[config.mk]
export PLATFORM = asap7
export DESIGN_NAME = reorder_buffer
export DESIGN_NICKNAME = d
export VERILOG_FILES = /design/src/rtl/reorder_buffer.sv
export SDC_FILE = /design/constraint.sdc
export NUM_CORES = 1
export LEC_CHECK = 0
export ABC_CLOCK_PERIOD_IN_PS = 1829
export BUFFER_PORTS_ARGS = -buffer_cell BUFx4_ASAP7_75t_R
export CAP_MARGIN = 20
export CORE_MARGIN = 1
export CORE_UTILIZATION = 35
export CORNER = WC
export DETAILED_ROUTE_END_ITERATION = 12
export GPL_ROUTABILITY_DRIVEN = 0
export SYNTH_ARGS = -nofsm -noshare
export SYNTH_HDL_FRONTEND = slang
export SYNTH_SLANG_ARGS = --single-unit
[constraint.sdc]
# times in ps, capacitances in fF
create_clock -name clk -period 1829 [get_ports clk]
set_clock_uncertainty 20 [all_clocks]
set_input_delay 91.45 -clock clk [delete_from_list [all_inputs] [get_ports clk]]
set_output_delay 91.45 -clock clk [all_outputs]
set_load 0.5 [all_outputs]
[src/rtl/reorder_buffer.sv]
// -----------------------------------------------------------------------------
// reorder_buffer
//
// In-order completion tracker for the out-of-order core.
//  * Dispatch allocates one entry per instruction at the tail. The returned
//    address (alloc_rob_addr) travels with the instruction to execution.
//  * Writeback marks entries done.
//  * Entries retire in program order from the head. Each retirement hands the
//    previous physical destination mapping back to the free list.
//  * A branch mispredict restores the tail to a checkpoint and flushes every
//    younger entry.
//
// Parameters
//   DEPTH : number of entries (power of two, >= 4)
//   D_REG : physical data-register count (sets the register address width)
//
// Ports
//   clk, n_rst                      clock; synchronous active-low reset
//   alloc_valid/_write_dst/_prev_addr
//                                   dispatch request and payload
//   alloc_ready, alloc_rob_addr     entry available; granted address (= tail)
//   complete_valid/_rob_addr        writeback completion
//   restore, restore_tail           mispredict rollback to a checkpointed tail
//   retire_valid/_ready             head entry complete / free list accepts it
//   retire_write_dst/_prev_addr     payload of the head entry
//   rob_head, rob_tail              oldest entry / next entry to allocate
//   count, full, empty              occupancy 0..DEPTH and its flags
//
// Optional feature (macro ROB_STATS_EN)
//   Adds retired_cnt[31:0] (retirements) and full_stall_cnt[31:0] (cycles with
//   alloc_valid while full). Both wrap, clear on reset and survive restore.
// -----------------------------------------------------------------------------
module reorder_buffer #(
   parameter int DEPTH = 16,
   parameter int D_REG = 64,
   localparam int AW = $clog2(DEPTH),
   localparam int RW = $clog2(D_REG),
   localparam int CW = AW + 1
) (
   input  logic          clk,
   input  logic          n_rst,
   input  logic          alloc_valid,
   input  logic          alloc_write_dst,
   input  logic [RW-1:0] alloc_prev_addr,
   output logic          alloc_ready,
   output logic [AW-1:0] alloc_rob_addr,
   input  logic          complete_valid,
   input  logic [AW-1:0] complete_rob_addr,
   input  logic          restore,
   input  logic [AW-1:0] restore_tail,
   output logic          retire_valid,
   input  logic          retire_ready,
   output logic          retire_write_dst,
   output logic [RW-1:0] retire_prev_addr,
   output logic [AW-1:0] rob_head,
   output logic [AW-1:0] rob_tail,
   output logic [CW-1:0] count,
   output logic          full,
   output logic          empty
`ifdef ROB_STATS_EN
   ,
   output logic [31:0]   retired_cnt,
   output logic [31:0]   full_stall_cnt
`endif
);

   // Pointers and occupancy
   logic [AW-1:0] head_q;
   logic [AW-1:0] tail_q;
   logic [CW-1:0] count_q;
   logic [CW-1:0] count_d;

   // Per-entry control state
   logic [DEPTH-1:0] valid_q;
   logic [DEPTH-1:0] done_q;
   logic [DEPTH-1:0] valid_d;
   logic [DEPTH-1:0] done_d;

   // Per-entry payload
   logic [DEPTH-1:0] write_dst_q;
   logic [RW-1:0]    prev_addr_q [DEPTH];

   // Restore bookkeeping
   logic [DEPTH-1:0] flush_mask;   // entries in [restore_tail, tail)
   logic [AW-1:0]    flush_span;   // number of flushed entries
   logic [AW-1:0]    keep_m1;      // surviving entries minus one

   logic alloc_fire;
   logic retire_fire;
   logic complete_hit;

   // -------------------------------------------------------------------------
   // Status and handshakes
   // -------------------------------------------------------------------------
   assign full  = (count_q == CW'(DEPTH));
   assign empty = (count_q == '0);

   // No bypass from a same-cycle retirement: a full ROB stays closed for this cycle.
   assign alloc_ready    = ~full & ~restore;
   assign alloc_fire     = alloc_valid & alloc_ready;
   assign alloc_rob_addr = tail_q;

   // Masking with n_rst keeps a retirement from leaking out during a reset cycle.
   assign retire_valid     = n_rst & ~empty & done_q[head_q];
   assign retire_fire      = retire_valid & retire_ready;
   assign retire_write_dst = write_dst_q[head_q];
   assign retire_prev_addr = prev_addr_q[head_q];

   assign rob_head = head_q;
   assign rob_tail = tail_q;
   assign count    = count_q;

   // -------------------------------------------------------------------------
   // Flush range. An entry is younger than the branch when its distance from
   // restore_tail is below the distance from restore_tail to the current tail.
   // If restore_tail equals the tail, the span is zero and nothing is flushed.
   // -------------------------------------------------------------------------
   assign flush_span = tail_q - restore_tail;
   assign keep_m1    = restore_tail - head_q - AW'(1);

   always_comb begin
      // NOTE: every always_comb output gets a default first; a path that leaves one unassigned infers a latch.
      flush_mask = '0;
      for (int i = 0; i < DEPTH; i++) begin
         if (AW'(AW'(i) - restore_tail) < flush_span) begin
            flush_mask[i] = 1'b1;
         end
      end
   end

   // A completion to an entry flushed in the same cycle is dropped.
   assign complete_hit = complete_valid & valid_q[complete_rob_addr]
                       & ~(restore & flush_mask[complete_rob_addr]);

   // -------------------------------------------------------------------------
   // Entry valid/done next state. Order matters: completion first, then the
   // retirement clear (covers completing the head while it retires), then the
   // flush, then allocation (never overlaps a live entry).
   // -------------------------------------------------------------------------
   always_comb begin
      valid_d = valid_q;
      done_d  = done_q;
      if (complete_hit) begin
         done_d[complete_rob_addr] = 1'b1;
      end
      if (retire_fire) begin
         valid_d[head_q] = 1'b0;
         done_d[head_q]  = 1'b0;
      end
      if (restore) begin
         valid_d = valid_d & ~flush_mask;
         done_d  = done_d  & ~flush_mask;
      end
      if (alloc_fire) begin
         valid_d[tail_q] = 1'b1;
         done_d[tail_q]  = 1'b0;
      end
   end

   // The occupancy on restore runs from the head up to restore_tail, wrapping
   // to DEPTH when the two coincide. Any same-cycle retirement is subtracted.
   always_comb begin
      if (restore) begin
         count_d = {1'b0, keep_m1} + CW'(1) - CW'(retire_fire);
      end else begin
         count_d = count_q + CW'(alloc_fire) - CW'(retire_fire);
      end
   end

   // -------------------------------------------------------------------------
   // State registers
   // -------------------------------------------------------------------------
   always_ff @(posedge clk) begin
      // NOTE: sequential state uses non-blocking assignments so every register samples pre-edge values.
      if (!n_rst) begin
         valid_q <= '0;
         done_q  <= '0;
         head_q  <= '0;
         tail_q  <= '0;
         count_q <= '0;
      end else begin
         valid_q <= valid_d;
         done_q  <= done_d;
         count_q <= count_d;
         if (retire_fire) begin
            head_q <= head_q + AW'(1);
         end
         if (restore) begin
            tail_q <= restore_tail;
         end else if (alloc_fire) begin
            tail_q <= tail_q + AW'(1);
         end
      end
   end

   // NOTE: payload storage has no reset; it is only read under a set valid bit, and the reset-free array maps to plain RAM.
   always_ff @(posedge clk) begin
      if (alloc_fire) begin
         write_dst_q[tail_q] <= alloc_write_dst;
         prev_addr_q[tail_q] <= alloc_prev_addr;
      end
   end

`ifdef ROB_STATS_EN
   // -------------------------------------------------------------------------
   // Statistics counters. These wrap naturally and are unaffected by restore.
   // -------------------------------------------------------------------------
   always_ff @(posedge clk) begin
      if (!n_rst) begin
         retired_cnt    <= '0;
         full_stall_cnt <= '0;
      end else begin
         if (retire_fire) begin
            retired_cnt <= retired_cnt + 32'd1;
         end
         if (alloc_valid & full) begin
            full_stall_cnt <= full_stall_cnt + 32'd1;
         end
      end
   end
`endif

endmodule

Word-level counts from Yosys, hierarchy flattened

Memory sizes are Yosys's and may differ from the RTL's. A register that Yosys moved wholly into a read port is not among the register bits.
Index checks and enable logic that the tools add are counted.
Widths: inputs -> output; s select.

$lt $le $gt $ge: 22
Muxes and demuxes: 45
Reduce and logical (&&, ||, !) cells: 5
Eq/ne operators: 1
Bitwise operators: 22
Add/subtract/negate cells: 25

Operator list:

| operator            | count |
|---|---|
| $mux 16             | 7 |
| $and 16x16->16      | 5 |
| $lt 4x4->1          | 16 |
| $not 16->16         | 3 |
| $or 16x16->16       | 2 |
| $sub 4x4->4 const A | 8 |
| $mux 1              | 25 |
| $bmux 1 s4          | 4 |
| $bwmux 16           | 1 |
| $mux 4              | 4 |
| $sub 3x4->4 const A | 4 |
| $lt 4x5->1 const B  | 3 |
| $demux 1 s4         | 3 |
| $ge 4x1->1 const B  | 3 |
| $sub 5x1->5         | 2 |
| $add 4x1->4 const B | 2 |
| $and 1x1->1         | 8 |
| $sub 1x4->4 const A | 2 |
| $sub 2x4->4 const A | 2 |
| $sub 4x4->4         | 2 |
| $add 4x1->5 const B | 1 |
| $add 5x1->5         | 1 |
| $eq 5x5->1 const B  | 1 |
| $logic_not 5->1     | 1 |
| 5 further kinds     | 10 |

Memories: 1
Bits in writable memories: 96
Word-level logic and storage cells: 127
Register bits after elaboration: 61
Output and inout port bits: 28

Memories:

| name        | words | bits a word | rd ports | clocked after Yosys merged registers in | wr ports | RTL line | source |
|---|---|---|---|---|---|---|---|
| prev_addr_q | 16    | 6           | 1        | 1                                       | 1        | 81       | `logic [RW-1:0] prev_addr_q [DEPTH];` |

Depth between registers and ports, before layout

Gate-level depths: netlist of run 1.

Word-level depth: 15
Mapped depth: 17

Worst setup path after synthesis of run 1

Ideal clock, no wire load.

Path type: reg2reg
Start point: register head_q[1], in the netlist rob_head[1]
End point: register count_q[4], in the netlist count[4]
Slack: 1035.2 ps
Arrival: 746.3 ps
Path buffers: 5
Data required time: 1781.4 ps
Clock period less this slack: 793.8 ps
Cell stages (with the launch flop): 17
Cell sequence: DFFHQNx1 -> BUFx6f -> BUFx6f -> OA211x2 -> OR3x1 -> OA211x2 -> OA211x2 -> BUFx3 -> BUFx3 -> AND2x2 -> OAI21x1 -> FAx1 -> AND2x2 -> AO32x1 -> XNOR2x2 -> OA211x2 -> BUFx2

Longest elaborated chain between the ends: 6
Elaborated cells between the ends (all ways): 10
Those cells by class: 5 x add/sub; 3 x mux; 2 x bitwise

RTL lines:

| item                                                                | RTL line | source |
|---|---|---|
| start: declaration                                                  | 68       | `logic [AW-1:0] head_q;` |
| start signal: assignment                                            | 186      | `head_q <= head_q + AW'(1);` |
| parallel branches: the longest is 5 deep, another holds $add 4x1->5 | n/a      |  |
| $mux 5 *                                                            | 163      | `if (restore) begin` |
| end signal: assignment                                              | 184      | `count_q <= count_d;` |
| end: declaration                                                    | 70       | `logic [CW-1:0] count_q;` |

Mark *: on every way between the ends. The select of a mux whose other input is x is not followed.
A chain may end at the register's enable or synchronous reset.

Worst setup path in the final report of run 1

Ends and elaborated chain as after synthesis.

==> impl_summary.md, run 1 <==
Global route
The largest net degree at the start of global routing is 53. Global routing finished with a remaining overflow of 0. The number of global-route vias before repair came to 8872.

The first global-routing pass estimated 4797 µm of wire. Across every metal layer, demand over resource in global routing totals 7.881%.

Final layout
The antenna diode count is 0. Relative to the synthesized area, the layout overhead comes to 6.075%. Once layout is complete, the utilization of the core stands at 37.66%. In the final design database the tool counted 1180 nets. The fraction of layout instances using a drive strength above 1 is 29.62%.

Clock tree
The total clock sinks is 161. After clock tree synthesis, the repair step resized 0 gates. The clock tree root driver cell is BUFx4. The number of buffers inserted by hold repair at cts is 0. The clock latency at the later pin of the worst-skew pair is 126 ps. The clock-pin slew on the worst setup and hold paths is 24 ps. The TritonCTS clock tree is done.

The H-tree depth reported by CTS is 4. In this run, CTS created clock tree buffers numbering 17. The maximum clock insertion buffer count is 2.

The post-CTS setup-driven buffer insertion count is 0.

Timing
The worst pin sits at a relative slew slack of 15.85%. Setup repair after global routing left no endpoint under its margin. The final max-slew violation count was 0. The maximum clock frequency is 1150 MHz. Setup violations remaining at the end of the flow were counted as 0. The share of the clock period used by the worst path is 47.54%.

The time the final worst path needs with I/O delays and setup is 869.4 ps. The number of endpoints with negative hold slack in the final report is 0. The transition time at the pin with the least slew margin is 269.3 ps.

Across all hold checks on the routed design, the worst slack comes to 11.20 ps. For the final routed database, the setup TNS stands at 0 ps.

Detailed routing
The number of violations reported at the end of detailed-routing iteration 0 is 206. Using the TritonRoute via totals, the vias-per-cell ratio works out to 7.645. The detailed router put a total of 1330 µm of wire on M2. The amount of wire on M4 after detailed routing is 186 µm. After detailed routing, the average wire length per cell comes to 2.411 µm.

After detailed routing, the M3 layer carries 1584 µm of wire. The number of antenna-violating nets in the routed design is 0. The total wirelength of the detailed-routed design is 3168 µm. The detailed router placed 10050 vias in this run. The DRC violation count after routing is 0.

For this run, the detailed router's first-pass iteration total came to 4.

Worst setup path
For this design, the slowest cell found on the critical path is DFFHQNx2. Data on the critical path is required at its endpoint by 1911 ps. Traced cell by cell, the critical path runs through BUFx2, NAND2x1, OA211x2, OR3x1, OA211x2, OA211x2, AND2x2, OAI21x1, FAx1, AND2x2, AO32x1, XNOR2x2, OA211x2.

The type of element launching the critical path is a register. The worst setup path is captured at a register. The cell seen most often among critical-path stages is OA211x2. The critical path is of the reg2reg type.

For this run, the slowest stage of the critical path takes 128 ps. For the worst setup path, the data arrival time is 951 ps. The maximum fanout along the worst path is 26.

Synthesis
For this run, the register share of the synthesized area comes to 33.67%. Summing the areas of all fa, ha and maj instances in the mapped netlist gives 1.474% of the synthesized area. The mapped netlist covers 139.4 µm². After synthesis, the largest family of logic cells by area is simple AND/OR/NAND/NOR gates. For this run, the number of Yosys warnings is 1. The number of synthesized register bits is 161. When the netlist entered floorplanning its net count stood at 1201. Summing the areas of all xor and xnor instances in the mapped netlist gives 3.587% of the synthesized area.

After Yosys synthesis, and, or, nand and nor cells account for 26.79% of the synthesized area. The async set-or-reset flop fraction in the synthesized netlist is 0%. The post-synthesis instance total is 1177. The dominant synthesized flop cell is DFFHQNx1. The average size of a mapped cell is 0.1185 µm². The area fraction in compound gates after synthesis is 25.67%.

The count of distinct cell types in the synthesized netlist is 39.

Die
The area of the core region is 392.7 µm². In this run the count of I/O pins placed on the die edge is 49. The number of standard-cell rows in the floorplan is 73.

The die footprint is 482.2 µm². Measured along the y axis, the die boundary spans 21.96 µm. Once the floorplan was initialized, standard cells occupied 35.50% of the core. The die is 21.96 µm wide.

Power
The worst supply voltage drop on vdd is 645.6 µV. The internal power is 0.1958 mW. The share of total power consumed by net switching is 25.42%.

Combinational logic burns 24.5% of the power. The analysis attributes to net switching a power of 0.06733 mW. The part of the power in the clock network is 32.3%. Total power for the finished layout comes to 0.2649 mW. Power spread over the standard cell area amounts to 1791 nW/µm². The analysis attributes to cell leakage a power of 1828 nW. Sequential cells account for 43.3% of the total power.

Job
The number of violations of the max-capacitance limit is 0.

Place
The count of buffers added on input and output ports is 48. The placed wire-length estimate is 2211 µm.

Worst hold path
The path class of the lowest-slack min-delay path is in2reg.

Status
The flow ran to the end, and the final reports show no timing, DRC or antenna violations.
## worst paths after layout
kind | startpoint | to | slack, ps | depth (start not counted)
setup / recovery | rob_head[1] | count[4] | 960 | 13
hold reg to reg | done_q[4] | done_q[4] | 63 | 1
hold / removal | alloc_write_dst | write_dst_q[10] | 11 | 2
setup reg to reg | rob_head[1] | count[4] | 960 | 13
## synthesized netlist by cell type, drive strengths merged (4+ instances only)
cell type	n	area (µm²)
OAI21	12	1.400
MAJ	11	1.443
INV	112	4.913
AO32	16	1.866
DFFHQN	161	46.95
XNOR2	29	4.680
AO21	168	14.70
OR4	9	0.9185
AOI22	7	1.021
OA21	40	4.082
OR2	12	1.050
OA211	80	9.331
AOI211	4	0.6998
AOI21	8	0.9331
BUF	94	7.363
OR3	36	3.149
NAND2	94	8.223
AND4	24	2.449
AND3	46	4.039
NOR2	113	9.885
AND2	81	7.086
## per-layer routing
layer  global-route usage (%)  share of wire [%]
M2                      18.59                 42
M3                      16.24                 50
M4                      1.462                5.9
M5                      1.796                2.1
M6                          0                  0
M7                          0                  0
## metrics by stage
step                worst slack, ps  std cells  area, µm²
detailed placement            963.5       1283      141.7
global route                  933.4       1314      147.9
finish                        959.6       1314      147.9
CTS                           965.1       1314      147.9
floorplan                      1035       1177      139.4
global placement              974.4       1283      141.7
## power by group through the flow
stage	combinational, mW	sequential (mW)	clock [mW]
floorplan	0.0566	0.116	0
global placement	0.0641	0.117	0
detailed placement	0.0644	0.117	0
CTS	0.0647	0.115	0.0858
global route	0.0680	0.115	0.0882
finish	0.0648	0.115	0.0854
## layout make-up
cell class,instances,area (µm²)
clock buffers,28,5.934
inverters,112,4.913
well taps,146,4.257
multi-input cells,810,80.20
flip-flops and latches,161,46.99
repair buffers,54,5.336
clock inverters,3,0.2624
fillers,1912,244.8
## cell families (layout without fill, tap and decap cells)
family | count (synthesis) | in the layout
and+or+nand+nor | 419 | 419
DFF | 161 | 161
buffers and inverters | 206 | 197
xor gates and xnor gates | 31 | 31
AOI/OAI and AO/OA | 346 | 346
adders and majority gates | 14 | 14
## critical path, delay by kind of cell, from the launching register on
family | cells | cell delay [ps]
AOI/OAI and AO/OA | 6 | 318
and+or+nand+nor | 4 | 176
DFF | 1 | 128
buffers and inverters | 1 | 111
xor gates and xnor gates | 1 | 44
adders and majority gates | 1 | 42
## sequential cells by signal, summed over array words and instances (netlist names), named ones only
signal / cells
write_dst_q: 16
count: 5
alloc_rob_addr: 4
valid_q: 16
done_q: 16
prev_addr_q: 96
rob_head: 4
## placed cells by master, fill, tap and decap left out, types with 24 or more instances in the layout
| cell type | count |
|---|---|
| AO21x1 | 168 |
| OA21x2 | 40 |
| OR3x1 | 36 |
| INVx1 | 111 |
| NOR2x1 | 113 |
| DFFHQNx1 | 159 |
| AND4x1 | 24 |
| BUFx4 | 49 |
| AND3x1 | 45 |
| AND2x2 | 81 |
| NAND2x1 | 94 |
| OA211x2 | 80 |
| XNOR2x2 | 27 |
No activity file was read; power rests on OpenSTA's default activity.
==> inputs of run 2 (changes only) <==
- ABC_CLOCK_PERIOD_IN_PS: 1829 -> 720
- clock period: 1829 -> 720 ps (I/O delays scaled with it)
==> run 2 against run 1 <==
Net effect:
- critical path depth unchanged
- largest power group unchanged
- wire length up 5.8%
- utilization up 1.0 points
- design area up 2.6%
==> impl_summary.md, run 2 (synthesis results as in run 1) <==
Detailed routing
The pre-antenna-repair detailed-routing pass consisted of 4 iterations. The detailed router placed 10480 vias in this run. The wire length per cell is 2.439 µm. Summed over all layers, the routed wires come to 3351 µm. The number of violations reported at the end of detailed-routing iteration 0 is 214. The detail route stage leaves a number of antenna-violating nets equal to 0. The ratio of routed vias to standard cells is 7.627. The DRC violation count after routing is 0.

Global route
The sum of overflow across all layers after global routing is 0. The overall global routing resource usage is 8.346%. The global-route wire length before repair is 5065 µm.

Entering global routing, the biggest net connects 66 pins. The number of global-route vias before repair came to 9307.

Timing
The tightest hold path in the finished design has a slack of 12.99 ps. The number of endpoints with negative hold slack in the final report was 0. The routed design could run at a clock period as short as 698.7 ps. Setup repair after global routing left no endpoint under its margin. The share of the clock period used by the worst path is 97.05%. The maximum clock frequency is 1431 MHz. The number of failing setup endpoints in the final timing report is 0. At the pin with the least slew margin, the transition time is 258.8 ps.

In this run the tightest slew margin relative to its limit is 19.12%. The summed negative setup slack over all endpoints is 0 ps. The final max-slew violation count is 0.

Final layout
The area growth from synthesis to layout is 8.878%. The fraction of layout instances using a drive strength above 1 is 33.06%. The top cell types in the final layout, fill and taps aside, are AO21x1, DFFHQNx1, NOR2x1. The most common library cell in the layout ignoring fill and taps is AO21x1. At the end of the flow, the number of nets in the layout was 1239. The register with the most flip-flops in the layout has 96 of them. The antenna diode count is 0.

The register with the most flip-flops is prev_addr_q. The filler cell count is 1961.

Status
The run finished with clean final reports.

Die
The die covers 482.2 µm². For this design the top-level I/O count stands at 49. The number of standard-cell rows in the floorplan is 73. The die outline width is 21.96 µm.

The overall die height is 21.96 µm. The starting density of the core is 35.50%. The floorplan step defined a core boundary enclosing 392.7 µm².

Clock tree
For the worst-skew pair, the clock arrives at the later sink with an insertion delay of 126 ps. The H-tree depth reported by CTS is 4. The clock drives 161 sinks. Clock-pin slew was measured on the worst setup and hold paths at 25 ps. The maximum clock insertion buffer count is 2. Counting the buffers created by CTS gives 17. The number of setup buffers added after CTS is 0. TritonCTS built the clock tree. The cell sitting at the root of the clock tree is a BUFx4.

Worst setup path
The kind of critical path is reg2reg. The cell seen most often among critical-path stages is OA211x2. The type of element launching the critical path is a register. The maximum fanout along the worst path is 12. For the worst flop-to-flop path, the logic depth is 13. The critical path ends at count[4]. At the worst endpoint, the required time is 802 ps.

The kind of end point of the critical path is a register. For flop-to-flop paths, the worst setup slack is 21 ps. For this design, the slowest cell found on the critical path is DFFHQNx2.

The startpoint identified for the worst register-to-register timing path is rob_head[1]. In this run the critical register-to-register path is captured at count[4]. In this design, the stage delay of the slowest critical-path cell is 121 ps.

The worst path arrival time is 781 ps. The critical path starts at rob_head[1]. The signal on the critical path passes through BUFx6f, NAND2x1, OA211x2, OR3x1, AND3x1, OA211x2, AND2x4, OAI21x1, FAx1, AND2x2, AO32x1, XNOR2x2, OA211x2.

Place
The count of buffers added on input and output ports is 48. The placed wire-length estimate is 2302 µm.

Power
Summed over all cells, the static leakage comes to 1894 nW. The worst supply voltage drop on vdd is 1788 µV. The overall power consumption is 0.6478 mW.

Dividing total power by cell area gives a power density of 4267 nW/µm².

Job
The tool flagged a number of max-cap violations equal to 0.

Worst hold path
Along the worst hold path, the cell count comes to 5. The path class of the lowest-slack min-delay path is in2reg.
run 2: changes by cell type in the layout (fill, tap and decap cells not counted), moves of 2 or more:
cell / change
BUFx3: +2
BUFx24: -3
INVx5: +2
BUFx6f: +2
BUFx2: +53
run 2: area by class of cell:
class | count | area (µm²) | share of cell area, %
Multi-Input combinational cell | 810 | 80.26 | 52.87
Inverter | 112 | 4.913 | 3.237
Sequential cell | 161 | 46.99 | 30.95
Tap cell | 146 | 4.257 | 2.804
Timing Repair Buffer | 113 | 9.812 | 6.464
Clock buffer | 24 | 4.593 | 3.025
Clock inverter | 8 | 0.9769 | 0.6435
run 2: worst max-delay path: cells and delay by family, from the launching register on:
| family | cells | cell delay [ps] |
|---|---|---|
| simple gates | 5 | 171 |
| fa+ha+maj | 1 | 48 |
| xor+xnor | 1 | 44 |
| flops | 1 | 121 |
| compound gates | 5 | 221 |
| buf+inv | 1 | 49 |
run 2: through the flow:
step                utilization [%]  instances  area, µm²  setup slack, ps
CTS                           38.65       1374      151.8            22.63
global placement              36.73       1315      144.3            28.06
finish                        38.65       1374      151.8            21.28
detailed placement            36.73       1315      144.3            27.10
floorplan                         -       1177      139.9           -45.49
global route                  38.65       1374      151.8            1.235
run 2: worst min-delay path by stage:
stage / startpoint / endpoint / slack, ps
6_report: alloc_prev_addr[0] / prev_addr_q[11][0] / 13
5_1_grt: alloc_prev_addr[5] / prev_addr_q[11][5] / 8
4_1_cts: complete_rob_addr[3] / done_q[3] / 9
3_5_place_dp: done_q[4] / done_q[4] / 61
3_3_place_gp: done_q[4] / done_q[4] / 61
2_1_floorplan: alloc_prev_addr[0] / prev_addr_q[10][0] / 29
run 2: power breakdown:
group	switching, mW	internal (mW)	leakage (nW)
clock	0.0834	0.108	106
combinational	0.0679	0.0978	1310
sequential	0.0243	0.265	475
total	0.176	0.470	1890
run 2: routing by layer:
metal	wire (µm)	GRT usage, %
M2	1382	19.74
M3	1685	17.79
M4	242	1.429
M5	40	1.183
M6	0	0
M7	0	0
run 2: timing repair:
action / 4_1_cts / 5_1_grt
hold buffers: 27 / 0
endpoints found under the hold margin: 119 / 0
resized for setup: 0 / 0
==> inputs of run 3 (changes only) <==
- CTS_BUF_LIST: unset -> BUFx2_ASAP7_75t_R BUFx4_ASAP7_75t_R BUFx8_ASAP7_75t_R
- PLACE_DENSITY: unset -> 0.59
==> run 3 against run 2 <==
Net effect:
- combinational power about the same
- wire length increased by 0.36%
- critical endpoint unchanged
- die area stayed put
- final cell count is the same
- design area down 0.76%
- non-clock buffer count is the same
- highest routed layer unchanged
- via count decreased by 1.6%
==> impl_summary.md, run 3 (synthesis results as in run 1) <==
Status
The run finished with clean final reports.

Clock tree
The maximum clock insertion buffer count is 2. CTS built an H-tree with a depth of 4. The tree is rooted in a BUFx4.

The total clock sinks is 161. Clock tree synthesis inserted a total of 17 buffers. The clock-pin slew on the worst setup and hold paths is 28 ps. Clock latency on the worst-skew pair, taken at its later pin, is 117 ps. The number of buffers inserted by hold repair at cts is 26.

Post-CTS timing repair inserted 0 buffers for setup. The post-cts sizing count is 0. TritonCTS built the clock tree.

Timing
After layout, the worst path uses 96.27% of the clock period. The time the final worst path needs with I/O delays and setup is 693.2 ps. The least setup slack across all paths after layout is 26.83 ps. The transition time at the pin with the least slew margin is 228.3 ps. The final max-slew violation count is 0. The maximum clock frequency is 1443 MHz.

The number of endpoints with negative hold slack in the final report was 0. Setup total negative slack on the finished layout was measured at 0 ps. The relative slew slack is 28.67%. Setup violations remaining at the end of the flow were counted as 0. Setup repair after global routing left no endpoint under its margin.

Final layout
The register with the most flip-flops in the layout has 96 of them. In the final layout, the share of cells above drive strength 1 is 33.06%. The cell area after layout is 150.7 µm².

The register with the most flip-flops in the final layout is prev_addr_q. The net count of the finished layout is 1239. The number of antenna diodes in the final layout is 0. In the layout the commonest cells are AO21x1, DFFHQNx1, NOR2x1.

The layout has 1925 filler cells. From synthesis to final layout, the design area changed by 8.051%. The combined area of the multi-input logic cells is 80.26 µm². Cells fill 38.36% of the core in the end.

The most common library cell in the layout ignoring fill and taps is AO21x1. The footprint of the flip-flops and latches is 46.99 µm².

Die
The top-level port count is 49. The starting density of the core is 35.50%. The die footprint is 482.2 µm². The overall die height is 21.96 µm. The number of standard-cell rows in the floorplan is 73. The area of the core region is 392.7 µm². The die outline width is 21.96 µm.

Global route
Entering global routing, the biggest net connects 42 pins. The number of global-route vias before repair is 9072. For this run the aggregate overflow at the end of global routing stands at 0. The global-route wire length before repair is 5034 µm.

Across every metal layer, demand over resource in global routing totals 8.340%.

Place
The placed instances occupy a cell area of 144.3 µm². The port buffer count is 48. The placed wire-length estimate is 2307 µm.

The setup slack at placement is 28.48 ps.

Detailed routing
The DRC violation count after routing is 0. The vias after detailed routing is 10320. The number of violations reported at the end of detailed-routing iteration 0 is 241.

Wires add up to 3363 µm. The wire length per cell is 2.448 µm. The pre-antenna-repair detailed-routing pass consisted of 4 iterations. Using the TritonRoute via totals, the vias-per-cell ratio works out to 7.507.

In this run the remaining antenna-violating nets after routing total 0.

Worst setup path
The kind of critical path is reg2reg. The type of element launching the critical path is a register. The data required time at the worst endpoint is 794 ps. At the worst endpoint, the arrival time is 768 ps. The worst setup path is captured at a register. The maximum fanout along the worst path is 11.

Power
The power density over the cells is 4064 nW/µm². The leakage power of the design is 1868 nW. The worst supply voltage drop on vdd is 1531 µV.

Job
The number of violations of the max-capacitance limit is 0.

Worst hold path
The worst hold path belongs to the class in2reg.
run 3: metrics by stage:
stage,hold WS [ps],std cells,total power [mW]
after detailed placement,59.76,1315,0.4601
after global routing,3.539,1374,0.6305
after floorplan,28.73,1177,0.4365
after global placement,61.63,1315,0.4593
after CTS,0.09415,1373,0.6140
final,12.15,1374,0.6122
run 3: worst max-delay path, cell delays in order, from the launching register on:
cell and delay [ps]:
DFFHQNx2 119, BUFx6f 49, NAND2x1 15, OA211x2 54, OR3x1 45, AND3x1 31
OA211x2 60, AND2x4 37, OAI21x1 25, FAx1 46, AND2x2 44, AO32x1 45
XNOR2x2 43, OA211x2 37
run 3: final cells by class:
cell class              count  share of cell area (%)
flip-flops and latches    161                   31.19
clock buffers              24                   2.468
well taps                 146                   2.826
repair buffers            113                   6.542
inverters                 112                   3.261
multi-input cells         810                   53.28
clock inverters             8                  0.4355
run 3: power breakdown:
group          switching [mW]  leakage [nW]  internal (mW)  total, mW
clock                  0.0765          78.4         0.0799      0.156
combinational          0.0674          1310         0.0977      0.166
sequential             0.0242           475          0.265      0.289
total                   0.168          1870          0.442      0.612
run 3: path summary, 6_finish.rpt:
kind | startpoint | to | slack, ps | depth (start not counted)
worst max-delay path | rob_head[1] | count[4] | 27 | 13
worst min-delay path | restore_tail[2] | alloc_rob_addr[2] | 12 | 3
worst max register to register | rob_head[1] | count[4] | 27 | 13
worst min register to register | done_q[4] | done_q[4] | 60 | 1
run 3: layer usage:
layer  share of wire, %  routed length (µm)  global-route usage (%)
M7                    0                   0                       0
M5                  1.8                  61                   1.435
M6                    0                   0                       0
M2                   41                1368                   20.05
M3                   50                1678                   17.11
M4                  7.6                 254                   1.712
